$ cat src/rtl/ex_stage_div_pkg.sv
// Shared encodings for the MIPS execute stage: ALUOp codes, opcodes and the
// divide sequencing states.
package ex_stage_div_pkg;

  localparam logic [1:0] ALUOP_NONE = 2'b00;
  localparam logic [1:0] ALUOP_ADD  = 2'b01;
  localparam logic [1:0] ALUOP_DIV  = 2'b10;
  localparam logic [1:0] ALUOP_CMP  = 2'b11;

  localparam logic [5:0] OP_RTYPE = 6'b000000;
  localparam logic [5:0] OP_ADDI  = 6'b001000;
  localparam logic [5:0] OP_BEQ   = 6'b000100;
  localparam logic [5:0] OP_BNE   = 6'b000101;

  typedef enum logic [1:0] {
    ST_IDLE   = 2'd0,
    ST_DIVIDE = 2'd1,
    ST_DONE   = 2'd2
  } ex_state_e;

  // Only beq/bne resolve; any other opcode under ALUOP_CMP falls through.
  function automatic logic branch_taken(input logic [5:0] opcode, input logic equal);
    return ((opcode == OP_BEQ) && equal) || ((opcode == OP_BNE) && !equal);
  endfunction

endpackage

$ cat src/rtl/ex_stage_div_if.sv
// ID/EX inputs and EX/WB outputs of the execute stage, bundled as one port.
interface ex_stage_div_if #(
  parameter int WIDTH = 32
);
  logic             Valid_in;
  logic [5:0]       OpCode_in;
  logic [1:0]       ALUOp_in;
  logic             RegDst_in;
  logic             ALUSrc_in;
  logic [WIDTH-1:0] PC_Plus_4_in;
  logic [WIDTH-1:0] ReadData1_in;
  logic [WIDTH-1:0] ReadData2_in;
  logic [WIDTH-1:0] SignExtend_in;
  logic [4:0]       Rt_in;
  logic [4:0]       Rd_in;

  logic [WIDTH-1:0] Result_out;
  logic [WIDTH-1:0] Remainder_out;
  logic [4:0]       WriteReg_out;
  logic             RegWrite_out;
  logic             BranchTaken_out;
  logic [WIDTH-1:0] BranchTarget_out;
  logic             FlushRegisters;
  logic             Stall;

  modport master (
    output Valid_in, OpCode_in, ALUOp_in, RegDst_in, ALUSrc_in, PC_Plus_4_in,
           ReadData1_in, ReadData2_in, SignExtend_in, Rt_in, Rd_in,
    input  Result_out, Remainder_out, WriteReg_out, RegWrite_out, BranchTaken_out,
           BranchTarget_out, FlushRegisters, Stall
  );

  modport slave (
    input  Valid_in, OpCode_in, ALUOp_in, RegDst_in, ALUSrc_in, PC_Plus_4_in,
           ReadData1_in, ReadData2_in, SignExtend_in, Rt_in, Rd_in,
    output Result_out, Remainder_out, WriteReg_out, RegWrite_out, BranchTaken_out,
           BranchTarget_out, FlushRegisters, Stall
  );
endinterface

$ cat src/rtl/ex_stage_div_div_iter_core.sv
// Restoring unsigned divider retiring RADIX_BITS quotient bits per clock.
// A zero divisor naturally yields an all-ones quotient and remainder = dividend.
module div_iter_core #(
  parameter int WIDTH      = 32,
  parameter int RADIX_BITS = 1
) (
  input  logic             Clk,
  input  logic             Reset,
  input  logic             start,
  input  logic [WIDTH-1:0] dividend,
  input  logic [WIDTH-1:0] divisor,
  output logic             done,
  output logic [WIDTH-1:0] quotient,
  output logic [WIDTH-1:0] remainder
);

  localparam int ITERS = WIDTH / RADIX_BITS;
  localparam int CW    = $clog2(ITERS + 1);

  logic [CW-1:0]    count_q;
  logic [WIDTH-1:0] quo_q, rem_q, div_q;
  logic [WIDTH-1:0] quo_nxt, rem_nxt;
  logic [WIDTH:0]   partial;

  // NOTE: every variable gets a default before the loop so no latch is inferred.
  always_comb begin
    quo_nxt = quo_q;
    rem_nxt = rem_q;
    partial = '0;
    // NOTE: blocking assignments here chain the RADIX_BITS steps within one cycle.
    for (int i = 0; i < RADIX_BITS; i++) begin
      partial = {rem_nxt, quo_nxt[WIDTH-1]};
      quo_nxt = {quo_nxt[WIDTH-2:0], 1'b0};
      if (partial >= {1'b0, div_q}) begin
        partial    = partial - {1'b0, div_q};
        quo_nxt[0] = 1'b1;
      end
      rem_nxt = partial[WIDTH-1:0];
    end
  end

  // The quotient register doubles as the dividend shift register.
  always_ff @(posedge Clk) begin
    if (Reset) begin
      count_q <= '0;
      quo_q   <= '0;
      rem_q   <= '0;
      div_q   <= '0;
    end else if (start) begin
      count_q <= CW'(ITERS);
      quo_q   <= dividend;
      rem_q   <= '0;
      div_q   <= divisor;
    end else if (count_q != '0) begin
      count_q <= count_q - CW'(1);
      quo_q   <= quo_nxt;
      rem_q   <= rem_nxt;
    end
  end

  // High during the final iteration; results are stable from the next cycle.
  assign done      = (count_q == CW'(1));
  assign quotient  = quo_q;
  assign remainder = rem_q;

endmodule

$ cat src/rtl/ex_stage_div.sv
// MIPS execute stage: addi, beq/bne resolution and an iterative divide that
// stalls upstream. Define DIV_SIGNED_EN for two's-complement division.
module ex_stage_div
  import ex_stage_div_pkg::*;
#(
  parameter int WIDTH      = 32,
  parameter int RADIX_BITS = 1
) (
  input logic         Clk,
  input logic         Reset,
  ex_stage_div_if.slave bus
);

  ex_state_e        state_q;
  logic [WIDTH-1:0] op_a, op_b, br_target;
  logic [4:0]       dest_reg, div_wreg_q;
  logic             div_req, br_taken;

  logic [WIDTH-1:0] div_a, div_b, core_quo, core_rem, quo_fix, rem_fix;
  logic             core_done;

  assign op_a      = bus.ReadData1_in;
  assign op_b      = bus.ALUSrc_in ? bus.SignExtend_in : bus.ReadData2_in;
  assign dest_reg  = bus.RegDst_in ? bus.Rd_in : bus.Rt_in;
  assign br_taken  = branch_taken(bus.OpCode_in, op_a == op_b);
  assign br_target = bus.PC_Plus_4_in + {bus.SignExtend_in[WIDTH-3:0], 2'b00};
  assign div_req   = (state_q == ST_IDLE) && bus.Valid_in && (bus.ALUOp_in == ALUOP_DIV);

  // Upstream must hold from the request cycle until the writeback edge.
  assign bus.Stall = div_req || (state_q != ST_IDLE);

`ifdef DIV_SIGNED_EN
  logic q_neg_q, r_neg_q;

  assign div_a   = op_a[WIDTH-1] ? -op_a : op_a;
  assign div_b   = op_b[WIDTH-1] ? -op_b : op_b;
  // Magnitude arithmetic covers most-negative / -1 and divide-by-zero as well.
  assign quo_fix = q_neg_q ? -core_quo : core_quo;
  assign rem_fix = r_neg_q ? -core_rem : core_rem;
`else
  assign div_a   = op_a;
  assign div_b   = op_b;
  assign quo_fix = core_quo;
  assign rem_fix = core_rem;
`endif

  div_iter_core #(
    .WIDTH      (WIDTH),
    .RADIX_BITS (RADIX_BITS)
  ) u_div (
    .Clk       (Clk),
    .Reset     (Reset),
    .start     (div_req),
    .dividend  (div_a),
    .divisor   (div_b),
    .done      (core_done),
    .quotient  (core_quo),
    .remainder (core_rem)
  );

  always_ff @(posedge Clk) begin
    if (Reset) begin
      state_q              <= ST_IDLE;
      div_wreg_q           <= '0;
      bus.Result_out       <= '0;
      bus.Remainder_out    <= '0;
      bus.WriteReg_out     <= '0;
      bus.RegWrite_out     <= 1'b0;
      bus.BranchTaken_out  <= 1'b0;
      bus.BranchTarget_out <= '0;
      bus.FlushRegisters   <= 1'b0;
`ifdef DIV_SIGNED_EN
      q_neg_q              <= 1'b0;
      r_neg_q              <= 1'b0;
`endif
    end else begin
      case (state_q)
        ST_IDLE: begin
          bus.RegWrite_out    <= 1'b0;
          bus.BranchTaken_out <= 1'b0;
          bus.FlushRegisters  <= 1'b0;
          if (bus.Valid_in) begin
            case (bus.ALUOp_in)
              ALUOP_ADD: begin
                bus.Result_out   <= op_a + op_b;
                bus.WriteReg_out <= dest_reg;
                bus.RegWrite_out <= 1'b1;
              end
              ALUOP_CMP: begin
                if (br_taken) begin
                  bus.BranchTaken_out  <= 1'b1;
                  bus.FlushRegisters   <= 1'b1;
                  bus.BranchTarget_out <= br_target;
                end
              end
              ALUOP_DIV: begin
                div_wreg_q <= dest_reg;
                state_q    <= ST_DIVIDE;
`ifdef DIV_SIGNED_EN
                q_neg_q    <= op_a[WIDTH-1] ^ op_b[WIDTH-1];
                r_neg_q    <= op_a[WIDTH-1];
`endif
              end
              default: ;
            endcase
          end
        end
        ST_DIVIDE: begin
          if (core_done) state_q <= ST_DONE;
        end
        ST_DONE: begin
          bus.Result_out    <= quo_fix;
          bus.Remainder_out <= rem_fix;
          bus.WriteReg_out  <= div_wreg_q;
          bus.RegWrite_out  <= 1'b1;
          state_q           <= ST_IDLE;
        end
        default: state_q <= ST_IDLE;
      endcase
    end
  end

endmodule

$ cat src/flat_wrapper.sv
// flat-port wrapper written by rule: the top's interface ports become plain ports
module ex_stage_div_flat import ex_stage_div_pkg::*;
#(
  parameter int WIDTH      = 32,
  parameter int RADIX_BITS = 1
)
  (Clk, Reset, bus_Valid_in, bus_OpCode_in, bus_ALUOp_in, bus_RegDst_in, bus_ALUSrc_in, bus_PC_Plus_4_in, bus_ReadData1_in, bus_ReadData2_in, bus_SignExtend_in, bus_Rt_in, bus_Rd_in, bus_Result_out, bus_Remainder_out, bus_WriteReg_out, bus_RegWrite_out, bus_BranchTaken_out, bus_BranchTarget_out, bus_FlushRegisters, bus_Stall);
  ex_stage_div_if #(.WIDTH(WIDTH)) bus_i ();
  input logic Clk;
  input logic Reset;
  input wire logic [$bits(bus_i.Valid_in)-1:0] bus_Valid_in;
  input wire logic [$bits(bus_i.OpCode_in)-1:0] bus_OpCode_in;
  input wire logic [$bits(bus_i.ALUOp_in)-1:0] bus_ALUOp_in;
  input wire logic [$bits(bus_i.RegDst_in)-1:0] bus_RegDst_in;
  input wire logic [$bits(bus_i.ALUSrc_in)-1:0] bus_ALUSrc_in;
  input wire logic [$bits(bus_i.PC_Plus_4_in)-1:0] bus_PC_Plus_4_in;
  input wire logic [$bits(bus_i.ReadData1_in)-1:0] bus_ReadData1_in;
  input wire logic [$bits(bus_i.ReadData2_in)-1:0] bus_ReadData2_in;
  input wire logic [$bits(bus_i.SignExtend_in)-1:0] bus_SignExtend_in;
  input wire logic [$bits(bus_i.Rt_in)-1:0] bus_Rt_in;
  input wire logic [$bits(bus_i.Rd_in)-1:0] bus_Rd_in;
  output wire logic [$bits(bus_i.Result_out)-1:0] bus_Result_out;
  output wire logic [$bits(bus_i.Remainder_out)-1:0] bus_Remainder_out;
  output wire logic [$bits(bus_i.WriteReg_out)-1:0] bus_WriteReg_out;
  output wire logic [$bits(bus_i.RegWrite_out)-1:0] bus_RegWrite_out;
  output wire logic [$bits(bus_i.BranchTaken_out)-1:0] bus_BranchTaken_out;
  output wire logic [$bits(bus_i.BranchTarget_out)-1:0] bus_BranchTarget_out;
  output wire logic [$bits(bus_i.FlushRegisters)-1:0] bus_FlushRegisters;
  output wire logic [$bits(bus_i.Stall)-1:0] bus_Stall;
  assign bus_i.Valid_in = bus_Valid_in;
  assign bus_i.OpCode_in = bus_OpCode_in;
  assign bus_i.ALUOp_in = bus_ALUOp_in;
  assign bus_i.RegDst_in = bus_RegDst_in;
  assign bus_i.ALUSrc_in = bus_ALUSrc_in;
  assign bus_i.PC_Plus_4_in = bus_PC_Plus_4_in;
  assign bus_i.ReadData1_in = bus_ReadData1_in;
  assign bus_i.ReadData2_in = bus_ReadData2_in;
  assign bus_i.SignExtend_in = bus_SignExtend_in;
  assign bus_i.Rt_in = bus_Rt_in;
  assign bus_i.Rd_in = bus_Rd_in;
  assign bus_Result_out = bus_i.Result_out;
  assign bus_Remainder_out = bus_i.Remainder_out;
  assign bus_WriteReg_out = bus_i.WriteReg_out;
  assign bus_RegWrite_out = bus_i.RegWrite_out;
  assign bus_BranchTaken_out = bus_i.BranchTaken_out;
  assign bus_BranchTarget_out = bus_i.BranchTarget_out;
  assign bus_FlushRegisters = bus_i.FlushRegisters;
  assign bus_Stall = bus_i.Stall;
  ex_stage_div #(.WIDTH(WIDTH), .RADIX_BITS(RADIX_BITS)) u_core (.Clk(Clk), .Reset(Reset), .bus(bus_i));
endmodule
$ cat config.mk
export PLATFORM = asap7
export DESIGN_NAME = ex_stage_div_flat
export DESIGN_NICKNAME = d
export VERILOG_FILES = /design/src/rtl/ex_stage_div_pkg.sv /design/src/rtl/ex_stage_div_if.sv /design/src/rtl/ex_stage_div_div_iter_core.sv /design/src/rtl/ex_stage_div.sv /design/src/flat_wrapper.sv
export SDC_FILE = /design/constraint.sdc
export NUM_CORES = 1
export LEC_CHECK = 0
export BUFFER_PORTS_ARGS = -buffer_cell BUFx2_ASAP7_75t_R
export CORE_MARGIN = 1
export CORE_UTILIZATION = 45
export CORNER = BC
export DETAILED_ROUTE_END_ITERATION = 10
export GPL_TIMING_DRIVEN = 0
export PLACE_DENSITY = 0.76
export SLEW_MARGIN = 15
export SYNTH_ARGS = -nofsm -noshare
export SYNTH_HDL_FRONTEND = slang
export SYNTH_SLANG_ARGS = --single-unit
$ cat constraint.sdc
# times in ps, capacitances in fF
create_clock -name Clk -period 860 [get_ports Clk]
set_clock_uncertainty 10 [all_clocks]
set_input_delay 86 -clock Clk [delete_from_list [all_inputs] [get_ports Clk]]
set_output_delay 86 -clock Clk [all_outputs]
set_load 5 [all_outputs]
== Word-level counts from Yosys, hierarchy flattened ==
Index checks and enable logic that the tools add are counted.

* Flip-flop bits (word level): 212
* Logic and storage cells: 72

* Muxes and demuxes: 24
* Add/sub/neg operators: 4
* Order comparisons: 1
* Reduce and logical (&&, ||, !) cells: 17
* Equality and inequality tests: 13

{| class="wikitable"
|+ Operator list
! cell !! count
|-
| $mux W32 || 6
|-
| $add A32 B32 Y32 || 2
|-
| $pmux W32 S2 || 1
|-
| $ge A33 B32 Y1 || 1
|-
| $eq A32 B32 Y1 || 1
|-
| $sub A32 B32 Y32 || 1
|-
| $mux W5 || 3
|-
| $eq A6 B3 Y1 const B || 2
|-
| $mux W6 || 2
|-
| $pmux W5 S2 || 1
|-
| $reduce_and A3 Y1 || 3
|-
| $eq A2 B2 Y1 const B || 3
|-
| $eq A6 B1 Y1 const B || 1
|-
| $mux W1 || 6
|-
| $mux W2 || 3
|-
| $ne A2 B2 Y1 const B || 3
|-
| $reduce_bool A2 Y1 || 3
|-
| $reduce_bool A6 Y1 || 1
|-
| $sub A6 B1 Y6 const B || 1
|-
| $eq A2 B1 Y1 const B || 2
|-
| $logic_and A1 B1 Y1 || 4
|-
| $pmux W2 S2 || 1
|-
| $reduce_and A4 Y1 || 1
|-
| $logic_not A2 Y1 || 1
|-
| other kinds (5) || 6
|}

== Longest topological paths before layout ==
Gate-level depths: netlist of run 1.

* Depth after elaboration: 8
* Mapped depth: 14
* Depth with buffers taken out: 13

== Modules after synthesis ==
From an unflattened synthesis of run 1, not the netlist that was laid out.

* Cells, all modules: 2,069
* Area total of the unflattened synthesis: 249.741 µm²

{| class="wikitable"
|+ Modules (own cells, without submodules)
! module !! seq. area each (µm²) !! area an instance (µm²) !! cells an instance !! times used
|-
| ex_stage_div || 32.076 || 142.432 || 1,190 || 1
|-
| div_iter_core || 29.743 || 107.309 || 879 || 1
|}

== Worst setup path after synthesis of run 1 ==
No wires, ideal clock.

* Kind: in2reg
* Start: input port bus_ALUSrc_in
* End: register, netlist name u_core.bus.Result_out[28]
* Cell stages on the path: 14
* Buffers on the path: 1
* Setup slack: 463.1 ps
* Arrival: 371.7 ps
* Data required time: 834.8 ps
* Path through: INVx1 -> BUFx2 -> AO21x1 -> INVx1 -> FAx1 -> MAJx2 -> MAJx2 -> AO211x2 -> AO221x1 -> AO31x2 -> AO221x1 -> XNOR2x2 -> OA222x2 -> NOR2x1

* Longest elaborated chain between the ends: 5

{| class="wikitable"
|+ Ends and longest elaborated chain
! what !! RTL line !! RTL
|-
| start, declared || flat_wrapper.sv:15 || <nowiki>input wire logic [$bits(bus_i.ALUSrc_in)-1:0] bus_ALUSrc_in;</nowiki>
|-
| $mux W32 || ex_stage_div.sv:23 || <nowiki>assign op_b = bus.ALUSrc_in ? bus.SignExtend_in : bus.ReadData2_in;</nowiki>
|-
| $add A32 B32 Y32 || ex_stage_div.sv:85 || <nowiki>bus.Result_out <= op_a + op_b;</nowiki>
|-
| $mux W32 || ex_stage_div.sv:83 || <nowiki>case (bus.ALUOp_in)</nowiki>
|-
| $mux W32 || ex_stage_div.sv:82 || <nowiki>if (bus.Valid_in) begin</nowiki>
|-
| $pmux W32 S2 || ex_stage_div.sv:77 || <nowiki>case (state_q)</nowiki>
|}

No other way between the ends. The select of a mux whose other input is x is not followed.
A chain may end at the register's enable or synchronous reset.

== Final worst setup path of run 1 ==
* Start: input port bus_ALUSrc_in
* End: register, netlist name u_core.bus.BranchTarget_out[29]

* Longest elaborated chain between the ends: 6

{| class="wikitable"
|+ Ends and longest elaborated chain
! what !! RTL line !! RTL
|-
| $mux W32 * || ex_stage_div.sv:23 ||
|-
| $eq A32 B32 Y1 * || ex_stage_div.sv:25 || <nowiki>assign br_taken = branch_taken(bus.OpCode_in, op_a == op_b);</nowiki>
|-
| $logic_not A1 Y1 || ex_stage_div_pkg.sv:23 || <nowiki>return ((opcode == OP_BEQ) && equal) || ((opcode == OP_BNE) && !equal);</nowiki>
|-
| $logic_and A1 B1 Y1 || ex_stage_div_pkg.sv:23 ||
|-
| $logic_or A1 B1 Y1 * || ex_stage_div_pkg.sv:23 ||
|-
| $reduce_and A4 Y1 (no line) * || -- ||
|}

Every way passes the cells marked *; elsewhere a longest branch is shown, timed or not.

==> results.sh, run 1 <==
export IMPL_outcome="completed"
export IMPL_preCtsSetupSlack_ps=405
export IMPL_irDropWorstVdd_mv=2.67
export IMPL_startpoint_type="primary input"
export IMPL_synth_area_um2=228
export IMPL_crit_fanout=10
export IMPL_worst_ep_arrival_time_ps=438
export IMPL_layout_nets=2277
export IMPL_cts_resized=0
export IMPL_period_share=0.458
export IMPL_cts_setup_buffers=0
export IMPL_hold_viol_final=0
export IMPL_finalCriticalPeriod_ps=394
export IMPL_overflow=0
export IMPL_critPathKind="primary input to flop"
export IMPL_netlist_instances=1853
export IMPL_vias_per_cell=8.06
export IMPL_fmax_mhz=2540
export IMPL_grt_pass1_vias=16600
export IMPL_yosysWarningCount=1
export IMPL_grt_max_degree=24
export IMPL_regArea_um2=61.8
export IMPL_slew_violations=0
export IMPL_dr_pass1_iters=4
export IMPL_drt_iter0_drc=447
export IMPL_cts_hold_buf=0
export IMPL_path_clk_slew_ps=13
export IMPL_maxSlewHeadroom=0.630
export IMPL_rows=83
export IMPL_ys_seq_area_frac=0.272
export IMPL_gr_usage_all_layers=0.125
export IMPL_clock_sinks=212
export IMPL_rsz0062_at_grt="false"
export IMPL_dp_hpwl_um=5210
export IMPL_start_util=0.452
export IMPL_diodes=0
export IMPL_final_setup_viol_count=0
export IMPL_setup_slack_ps=466
export IMPL_leakage_nw=184
export IMPL_switching_power_mw=0.724
export IMPL_synthFlopType="DFFHQNx1"
export IMPL_cts_max_path_buffers=3
export IMPL_cts_max_level=1
export IMPL_async_reset_ff_frac=0
export IMPL_insertion_delay_ps=65
export IMPL_swShare=0.368
export IMPL_coreArea_um2=503
export IMPL_syn2layout_area_growth_pct=12.5
export IMPL_required_ps=904
export IMPL_rrSetupSlack_ps=474
export IMPL_routed_wl_um=6340
export IMPL_die_w_um=24.5
export IMPL_place_congestion=0.632
export IMPL_synth_distinct_cells=40
export IMPL_synth_fp_nets=2007
export IMPL_drive_gt1_frac=0.552
export IMPL_drv_cap=0
export IMPL_io_pins=256
export IMPL_die_h_um=24.5
export IMPL_fillers=2543
export IMPL_numPortBuffers=254
export IMPL_vias=18500
export IMPL_power_internal_mw=1.24
export IMPL_postRouteAntennaNets=0
export IMPL_hold_path_class="flop to flop"
export IMPL_clockRootBuffer="BUFx8"
export IMPL_whs_ps=31.6
export IMPL_pwr_share_clk=0.150
export IMPL_die_area_um2=600
export IMPL_grt_pass1_wl_um=9340
export IMPL_cts_tree="done"
export IMPL_cts_made_buffers=14
export IMPL_route_detailed_drc=0
export IMPL_max_slew_worst_pin_slew_ps=118
export IMPL_setup_tns_final_ps=0
export IMPL_multi_input_area_um2=150
export IMPL_cp_end_kind="flop"
export IMPL_routedWlPerCell_um=2.76
export IMPL_synth_avg_cell_area_um2=0.123
export IMPL_synth_seq_cells=212
export IMPL_combPwrFrac=0.588
export IMPL_powerDensity_mw_per_mm2=7680
export IMPL_power_frac_seq=0.262
[layer usage]
metal | GRT usage | vias to the layer above | wire length (µm)
M1 | - | 6878 | -
M2 | 0.287 | 9983 | 2220
M3 | 0.251 | 1424 | 2970
M4 | 0.0414 | 208 | 899
M5 | 0.0279 | 4 | 252
M6 | 0 | 0 | 3
M7 | 0 | - | 0
[state kept, by name, summed over array words and instances (netlist names)]
name                         flops
u_core.bus.RegWrite_out          1
u_core.u_div.quotient           32
u_core.u_div.count_q             6
u_core.u_div.remainder          32
u_core.bus.Result_out           32
u_core.div_wreg_q                5
u_core.u_div.div_q              32
u_core.bus.Remainder_out        32
u_core.bus.BranchTarget_out     32
u_core.bus.WriteReg_out          5
u_core.bus.BranchTaken_out       1
u_core.state_q                   2
[metrics by stage]
stage | total power, mW | util | instances | instance area, µm²
after floorplan | 1.52 | - | 1853 | 228
after global placement | 1.66 | 0.499 | 2273 | 251
after detailed placement | 1.67 | 0.499 | 2273 | 251
after CTS | 1.96 | 0.509 | 2295 | 256
after global routing | 2.01 | 0.509 | 2295 | 256
final | 1.97 | 0.509 | 2295 | 256
[synthesized netlist by cell type (4+ instances only)]
cell / number / area share
OA31x2: 4 / 0.0038
OA211x2: 151 / 0.077
OR4x1: 12 / 0.0054
AND4x1: 23 / 0.010
OA22x2: 7 / 0.0045
AOI211x1: 7 / 0.0054
OR3x1: 44 / 0.017
XNOR2x2: 95 / 0.067
NAND2x1: 106 / 0.041
AO221x1: 22 / 0.014
AO22x1: 8 / 0.0046
OA222x2: 29 / 0.022
AOI21x1: 11 / 0.0056
AO211x2: 4 / 0.0041
MAJx2: 74 / 0.043
OA21x2: 43 / 0.019
OAI21x1: 8 / 0.0041
AND2x2: 234 / 0.090
AO21x1: 163 / 0.063
AO31x2: 9 / 0.0092
NOR2x1: 42 / 0.016
OR2x2: 61 / 0.023
INVx1: 215 / 0.041
BUFx2: 90 / 0.029
DFFHQNx1: 212 / 0.27
AND3x1: 46 / 0.018
XOR2x2: 93 / 0.066
OAI22x1: 17 / 0.011
[layout make-up]
| cell class | instances | area share |
|---|---|---|
| multi-input combinational | 1332 | 0.584 |
| sequential | 212 | 0.241 |
| timing repair buffer | 254 | 0.0723 |
| inverter | 216 | 0.0369 |
| buffer | 93 | 0.0266 |
| tap | 166 | 0.0189 |
| clock buffer | 19 | 0.0184 |
| clock inverter | 3 | 0.00193 |
[power groups by stage]
stage / Clock (mW) / Sequential [mW] / Combinational [mW]
finish: 0.295 / 0.516 / 1.16
global route: 0.305 / 0.519 / 1.19
CTS: 0.295 / 0.516 / 1.14
detailed placement: 0 / 0.528 / 1.14
global placement: 0 / 0.527 / 1.13
floorplan: 0 / 0.520 / 1.00
[cell usage in the layout (no fill, tap or decap), drive strengths merged, types with 2 or more instances in the layout]
master / synthesis / layout
OR4: 12 / 12
OR5: 2 / 2
AO21: 163 / 163
INV: 216 / 218
OA21: 43 / 43
OAI21: 8 / 8
AO211: 4 / 4
OA211: 151 / 151
NOR2: 42 / 42
AOI211: 7 / 7
XNOR2: 96 / 96
OA22: 7 / 7
MAJ: 74 / 74
AND2: 234 / 234
AO31: 9 / 9
AND4: 23 / 23
FA: 3 / 3
AND3: 46 / 46
XOR2: 93 / 93
NAND3: 2 / 2
OR3: 45 / 45
AO32: 2 / 2
AOI21: 11 / 11
OA31: 4 / 4
OR2: 61 / 61
BUF: 93 / 366
NAND2: 106 / 106
AO221: 22 / 22
AND5: 3 / 3
AO22: 8 / 8
DFFHQN: 212 / 212
AOI221: 3 / 3
OAI22: 17 / 17
OA222: 29 / 29
[path summary, 6_finish.rpt]
check | from | end | cells after the start
max | bus_ALUSrc_in | u_core.bus.BranchTarget_out[29] | 14
min | u_core.u_div.remainder[23] | u_core.u_div.remainder[23] | 1
max reg2reg | u_core.u_div.remainder[3] | u_core.u_div.remainder[23] | 12
min reg2reg | u_core.u_div.remainder[23] | u_core.u_div.remainder[23] | 1
[critical path, stage by stage]
cell	delay [ps]
BUFx2	16
INVx1	15
BUFx2	28
AO21x1	33
XOR2x2	32
OR4x1	28
OR4x1	26
OR4x1	32
XOR2x2	21
OR3x2	32
INVx2	14
BUFx3	24
OA21x2	20
OA21x2	16
[cell families (layout without fill, tap and decap cells)]
logic type	after synthesis	count (layout)	share of synthesized area
buffers and inverters	309	585	0.0715
DFF	212	212	0.272
adders and majority gates	77	77	0.0453
and+or+nand+nor	577	577	0.226
xor gates and xnor gates	189	189	0.133
AOI/OAI and AO/OA	489	489	0.253
(Power assumes the default switching activity.)
==> run 2: changes to the inputs <==
- PLACE_DENSITY: 0.76 -> 0.78
- clock period: 860 -> 360 ps (I/O delays scaled with it)
==> run 2 against run 1 <==
Against the previous run: via count is 1.8% higher; first-iteration DRC count is 3.8% higher; combinational power is 140% higher; utilization is 0.96 points higher; global-route usage is 0.066 points higher; worst hold slack worse by 29 ps; register-to-register slack worse by 470 ps.
==> results.sh, run 2 (synthesized netlist as in run 1, its figures left out) <==
export IMPL_outcome="completed"
export IMPL_combPwrFrac=0.583
export IMPL_crit_fanout=10
export IMPL_drv_cap=0
export IMPL_cts_max_level=1
export IMPL_syn2layout_area_growth_pct=14.7
export IMPL_worst_ep_arrival_time_ps=394
export IMPL_wl_m4_um=802
export IMPL_cts_made_buffers=14
export IMPL_dr_pass1_iters=4
export IMPL_io_pins=256
export IMPL_hold_viol_final=0
export IMPL_die_area_um2=600
export IMPL_power_frac_seq=0.256
export IMPL_pwr_share_clk=0.161
export IMPL_numPortBuffers=254
export IMPL_postRouteAntennaNets=0
export IMPL_drive_gt1_frac=0.566
export IMPL_die_w_um=24.5
export IMPL_preCtsSetupSlack_ps=-40.2
export IMPL_r2r_start="u_core.u_div.remainder[4]"
export IMPL_r2r_end="u_core.u_div.remainder[14]"
export IMPL_rows=83
export IMPL_vias=18800
export IMPL_max_slew_worst_pin_slew_ps=107
export IMPL_final_area_um2=261
export IMPL_setup_slack_ps=6.50
export IMPL_maxSlewHeadroom=0.665
export IMPL_switching_power_mw=1.74
export IMPL_clockRootBuffer="BUFx8"
export IMPL_fmax_mhz=2830
export IMPL_utilization=0.518
export IMPL_drt_iter0_drc=464
export IMPL_path_clk_slew_ps=17
export IMPL_leakage_nw=188
export IMPL_wl_m3_um=3140
export IMPL_finalCriticalPeriod_ps=353
export IMPL_final_common_cell="BUFx2"
export IMPL_startpoint_type="flop"
export IMPL_place_congestion=0.632
export IMPL_irDropWorstVdd_mv=6.24
export IMPL_route_detailed_drc=0
export IMPL_coreArea_um2=503
export IMPL_swShare=0.362
export IMPL_gr_usage_all_layers=0.125
export IMPL_worstHoldStart="bus_ReadData1_in[8]"
export IMPL_vias_per_cell=8.01
export IMPL_final_cell_count_no_fill=2349
export IMPL_cp_end_kind="flop"
export IMPL_wl_m2_um=2160
export IMPL_grt_pass1_wl_um=9360
export IMPL_period_share=0.982
export IMPL_routed_wl_um=6390
export IMPL_final_setup_viol_count=0
export IMPL_die_h_um=24.5
export IMPL_power_internal_mw=3.07
export IMPL_insertion_delay_ps=68
export IMPL_place_area_um2=251
export IMPL_hold_path_class="primary input to flop"
export IMPL_cts_max_path_buffers=3
export IMPL_rrSetupSlack_ps=7
export IMPL_start_util=0.452
export IMPL_powerDensity_mw_per_mm2=18400
export IMPL_cts_tree="done"
export IMPL_routedWlPerCell_um=2.72
export IMPL_required_ps=401
export IMPL_layout_nets=2329
export IMPL_dp_hpwl_um=5200
export IMPL_dp_cells=2273
export IMPL_overflow=0
export IMPL_grt_max_degree=23
export IMPL_whs_ps=2.47
export IMPL_min_to="u_core.u_div.quotient[8]"
export IMPL_critPathKind="flop to flop"
export IMPL_diodes=0
export IMPL_grt_pass1_vias=17000
export IMPL_min_path_cells=4
export IMPL_slew_violations=0
export IMPL_mostFrequentLayoutCells="383 x BUFx2, 234 x AND2x2, 215 x INVx1"
export IMPL_clock_sinks=212
export IMPL_rr_worst_depth=12
[run 2: stage by stage]
step,TNS [ps],power (mW)
final,0,4.81
after global routing,-0.236,4.92
after CTS,0,4.75
after detailed placement,-1439,3.98
after global placement,-1371,3.96
after floorplan,0,3.64
[run 2: final cells by class]
class	instances	area, µm²
fillers	2471	242
multi-input cells	1332	150
flip-flops and latches	212	61.9
repair buffers	306	22.5
inverters	216	9.46
plain buffers	93	6.90
clock buffers	22	5.45
well taps	166	4.84
clock inverters	2	0.452
[run 2: how the worst max path moves through the flow]
stage | end | cells after the start | slack, ps | startpoint
4_1_cts | u_core.u_div.remainder[23] | 12 | 2 | u_core.u_div.remainder[4]
3_5_place_dp | u_core.bus.Result_out[28] | 15 | -40 | bus_ALUSrc_in
2_1_floorplan | u_core.bus.Result_out[28] | 14 | 13 | bus_ALUSrc_in
3_3_place_gp | u_core.bus.Result_out[30] | 15 | -38 | bus_ALUSrc_in
5_1_grt | u_core.u_div.remainder[23] | 12 | -0.2 | u_core.u_div.remainder[4]
6_report | u_core.u_div.remainder[14] | 12 | 7 | u_core.u_div.remainder[4]
[run 2: timing repair]
action / CTS / global route
pin swaps: 0 / 2
hold buffers: 36 / 4
gates resized for setup: 5 / 4
setup endpoints to repair: 15 / 21
setup buffers: 0 / 12
hold endpoints to repair: 34 / 4
[run 2: metal layers]
metal | up-vias | GRT usage | part of all wire
M1 | 6985 | - | -
M2 | 10100 | 0.274 | 0.34
M3 | 1480 | 0.266 | 0.49
M4 | 234 | 0.0344 | 0.13
M5 | 8 | 0.0334 | 0.044
M6 | 4 | 0 | 0.00063
M7 | - | 0 | 0.00063
[run 2: critical path: stages, from the launching register on]
cell and delay, ps:
DFFHQNx1 46, INVx1 18, OA211x2 30, AO21x1 19, MAJx2 20, AO221x2 30
AO21x1 23, AO21x1 26, AO211x2 28, BUFx2 30, AND2x2 22, XNOR2x2 19
OAI22x1 10
[run 2: power by group through the flow]
| stage | logic (mW) | registers (mW) | clock network [mW] |
|---|---|---|---|
| finish | 2.81 | 1.23 | 0.773 |
| CTS | 2.75 | 1.23 | 0.771 |
| global route | 2.89 | 1.24 | 0.796 |
| floorplan | 2.40 | 1.24 | 0 |
| detailed placement | 2.72 | 1.26 | 0 |
| global placement | 2.70 | 1.26 | 0 |
==> run 3: changes to the inputs <==
- CELL_PAD_IN_SITES_DETAIL_PLACEMENT: unset -> 1
- CELL_PAD_IN_SITES_GLOBAL_PLACEMENT: unset -> 1
- CORE_UTILIZATION: 45 -> 42
- PLACE_DENSITY: 0.78 -> 0.89
==> run 3 against run 2 <==
Against the previous run: clock power is 4.9% higher; wire length is 9.0% higher; clock-buffer cell count is 3 lower; utilization is 2.9 points lower; design area hardly changed; critical path type unchanged; fmax hardly changed; combinational power hardly changed; critical endpoint is now u_core.u_div.remainder[23].
==> results.sh, run 3 (synthesized netlist as in run 1, its figures left out) <==
export IMPL_mostFrequentLayoutCells="382 x BUFx2, 234 x AND2x2, 214 x INVx1"
export IMPL_cp_end_kind="flop"
export IMPL_drive_gt1_frac=0.565
export IMPL_final_common_cell="BUFx2"
export IMPL_dp_hpwl_um=5670
export IMPL_slew_violations=0
export IMPL_whs_ps=1.79
export IMPL_hold_viol_final=0
export IMPL_power_frac_seq=0.253
export IMPL_drt_iter0_drc=391
export IMPL_pwr_share_clk=0.166
export IMPL_die_w_um=25.3
export IMPL_gr_usage_all_layers=0.127
export IMPL_insertion_delay_ps=65
export IMPL_switching_power_mw=1.79
export IMPL_routed_wl_um=6970
export IMPL_crit_chain="INVx1 > OA211x2 > AO21x1 > MAJx2 > AO221x2 > AO21x1 > AO21x2 > AO211x2 > BUFx3 > BUFx3 > OA21x2 > OAI22x1"
export IMPL_cts_max_level=1
export IMPL_grt_max_degree=24
export IMPL_rrSetupSlack_ps=6
export IMPL_leakage_nw=188
export IMPL_utilization=0.490
export IMPL_drv_cap=0
export IMPL_setup_slack_ps=6.21
export IMPL_r2r_start="u_core.u_div.remainder[5]"
export IMPL_cts_made_buffers=15
export IMPL_finalCriticalPeriod_ps=354
export IMPL_swShare=0.368
export IMPL_grt_pass1_wl_um=10200
export IMPL_max_slew_worst_pin_slew_ps=117
export IMPL_clockRootBuffer="BUFx8"
export IMPL_critPathKind="flop to flop"
export IMPL_irDropWorstVdd_mv=6.59
export IMPL_fmax_mhz=2830
export IMPL_period_share=0.983
export IMPL_outcome="completed"
export IMPL_rr_worst_depth=12
export IMPL_io_pins=256
export IMPL_final_setup_viol_count=0
export IMPL_preCtsSetupSlack_ps=-45.7
export IMPL_die_h_um=25.3
export IMPL_maxSlewHeadroom=0.634
export IMPL_grt_pass1_vias=17800
export IMPL_vias=19000
export IMPL_postRouteAntennaNets=0
export IMPL_rsz0062_at_grt="false"
export IMPL_cts_tree="done"
export IMPL_path_clk_slew_ps=17
export IMPL_powerDensity_mw_per_mm2=18700
export IMPL_combPwrFrac=0.580
export IMPL_r2r_end="u_core.u_div.remainder[23]"
export IMPL_vias_per_cell=8.08
export IMPL_clock_sinks=212
export IMPL_coreArea_um2=533
export IMPL_required_ps=401
export IMPL_die_area_um2=639
export IMPL_worst_ep_arrival_time_ps=395
export IMPL_cts_max_path_buffers=3
export IMPL_startpoint_type="flop"
export IMPL_layout_nets=2325
export IMPL_route_detailed_drc=0
export IMPL_cp_startpoint="u_core.u_div.remainder[5]"
export IMPL_routedWlPerCell_um=2.97
export IMPL_cp_endpoint="u_core.u_div.remainder[23]"
export IMPL_place_congestion=0.629
export IMPL_crit_fanout=10
export IMPL_fin_total_pwr_mw=4.87
export IMPL_setup_tns_final_ps=0
export IMPL_fillers=3673
export IMPL_power_internal_mw=3.08
export IMPL_hold_path_class="primary input to flop"
export IMPL_diodes=0
export IMPL_cp_slowest_cell="DFFHQNx2"
export IMPL_rows=85
export IMPL_dr_pass1_iters=5
export IMPL_start_util=0.427
export IMPL_syn2layout_area_growth_pct=14.7
export IMPL_overflow=0
export IMPL_numPortBuffers=254
export IMPL_max_stage_delay_ps=50
-- run 3: routing by layer --
layer	up-vias	routed length, µm	global-route usage
M2	10400	2390	0.268
M5	4	244	0.0287
M4	232	821	0.0386
M3	1326	3490	0.276
M7	-	8	0.00148
M6	2	10	0.00195
M1	6976	-	-
-- run 3: through the flow --
stage | instance area (µm²) | instances
floorplan | 228 | 1853
global placement | 251 | 2277
detailed placement | 251 | 2277
CTS | 260 | 2339
global route | 261 | 2348
finish | 261 | 2348
-- run 3: cell type report --
type | instances | area (µm²) | area share
sequential | 212 | 61.9 | 0.237
buffer | 93 | 6.88 | 0.0264
tap | 170 | 4.96 | 0.0190
inverter | 216 | 9.48 | 0.0363
clock buffer | 19 | 5.39 | 0.0207
timing repair buffer | 301 | 22.0 | 0.0844
multi-input combinational | 1332 | 150 | 0.573
clock inverter | 5 | 0.889 | 0.00341
-- run 3: how the worst min path moves through the flow --
| stage | start | end | slack [ps] | cells past startpoint |
|---|---|---|---|---|
| 2_1_floorplan | u_core.u_div.remainder[23] | u_core.u_div.remainder[23] | 27 | 1 |
| 3_3_place_gp | u_core.u_div.remainder[23] | u_core.u_div.remainder[23] | 29 | 1 |
| 3_5_place_dp | u_core.u_div.remainder[23] | u_core.u_div.remainder[23] | 29 | 1 |
| 4_1_cts | bus_ReadData1_in[15] | u_core.u_div.quotient[15] | 0.03 | 4 |
| 5_1_grt | bus_ReadData1_in[15] | u_core.u_div.quotient[15] | 0.2 | 4 |
| 6_report | bus_ReadData1_in[5] | u_core.u_div.quotient[5] | 2 | 4 |
-- run 3: what timing repair did --
item / CTS / global route
resized for setup: 6 / 4
endpoints found under the setup margin: 26 / 21
hold buffers: 37 / 3
setup buffers: 1 / 6
endpoints found under the hold margin: 34 / 3
pin swaps: 0 / 1
-- run 3: critical path: cells and delay by family, from the launching register on --
kind	cells	cell delay, ps
AOI/OAI and AO/OA	8	185
adders and majority gates	1	21
buffers and inverters	3	68
DFF	1	50
-- run 3: power groups by stage --
stage          Sequential [mW]  Combinational [mW]  Clock (mW)
3_3_place_gp              1.26                2.71           0
3_5_place_dp              1.26                2.75           0
2_1_floorplan             1.24                2.40           0
4_1_cts                   1.23                2.78       0.812
6_report                  1.23                2.83       0.811
5_1_grt                   1.24                2.91       0.839
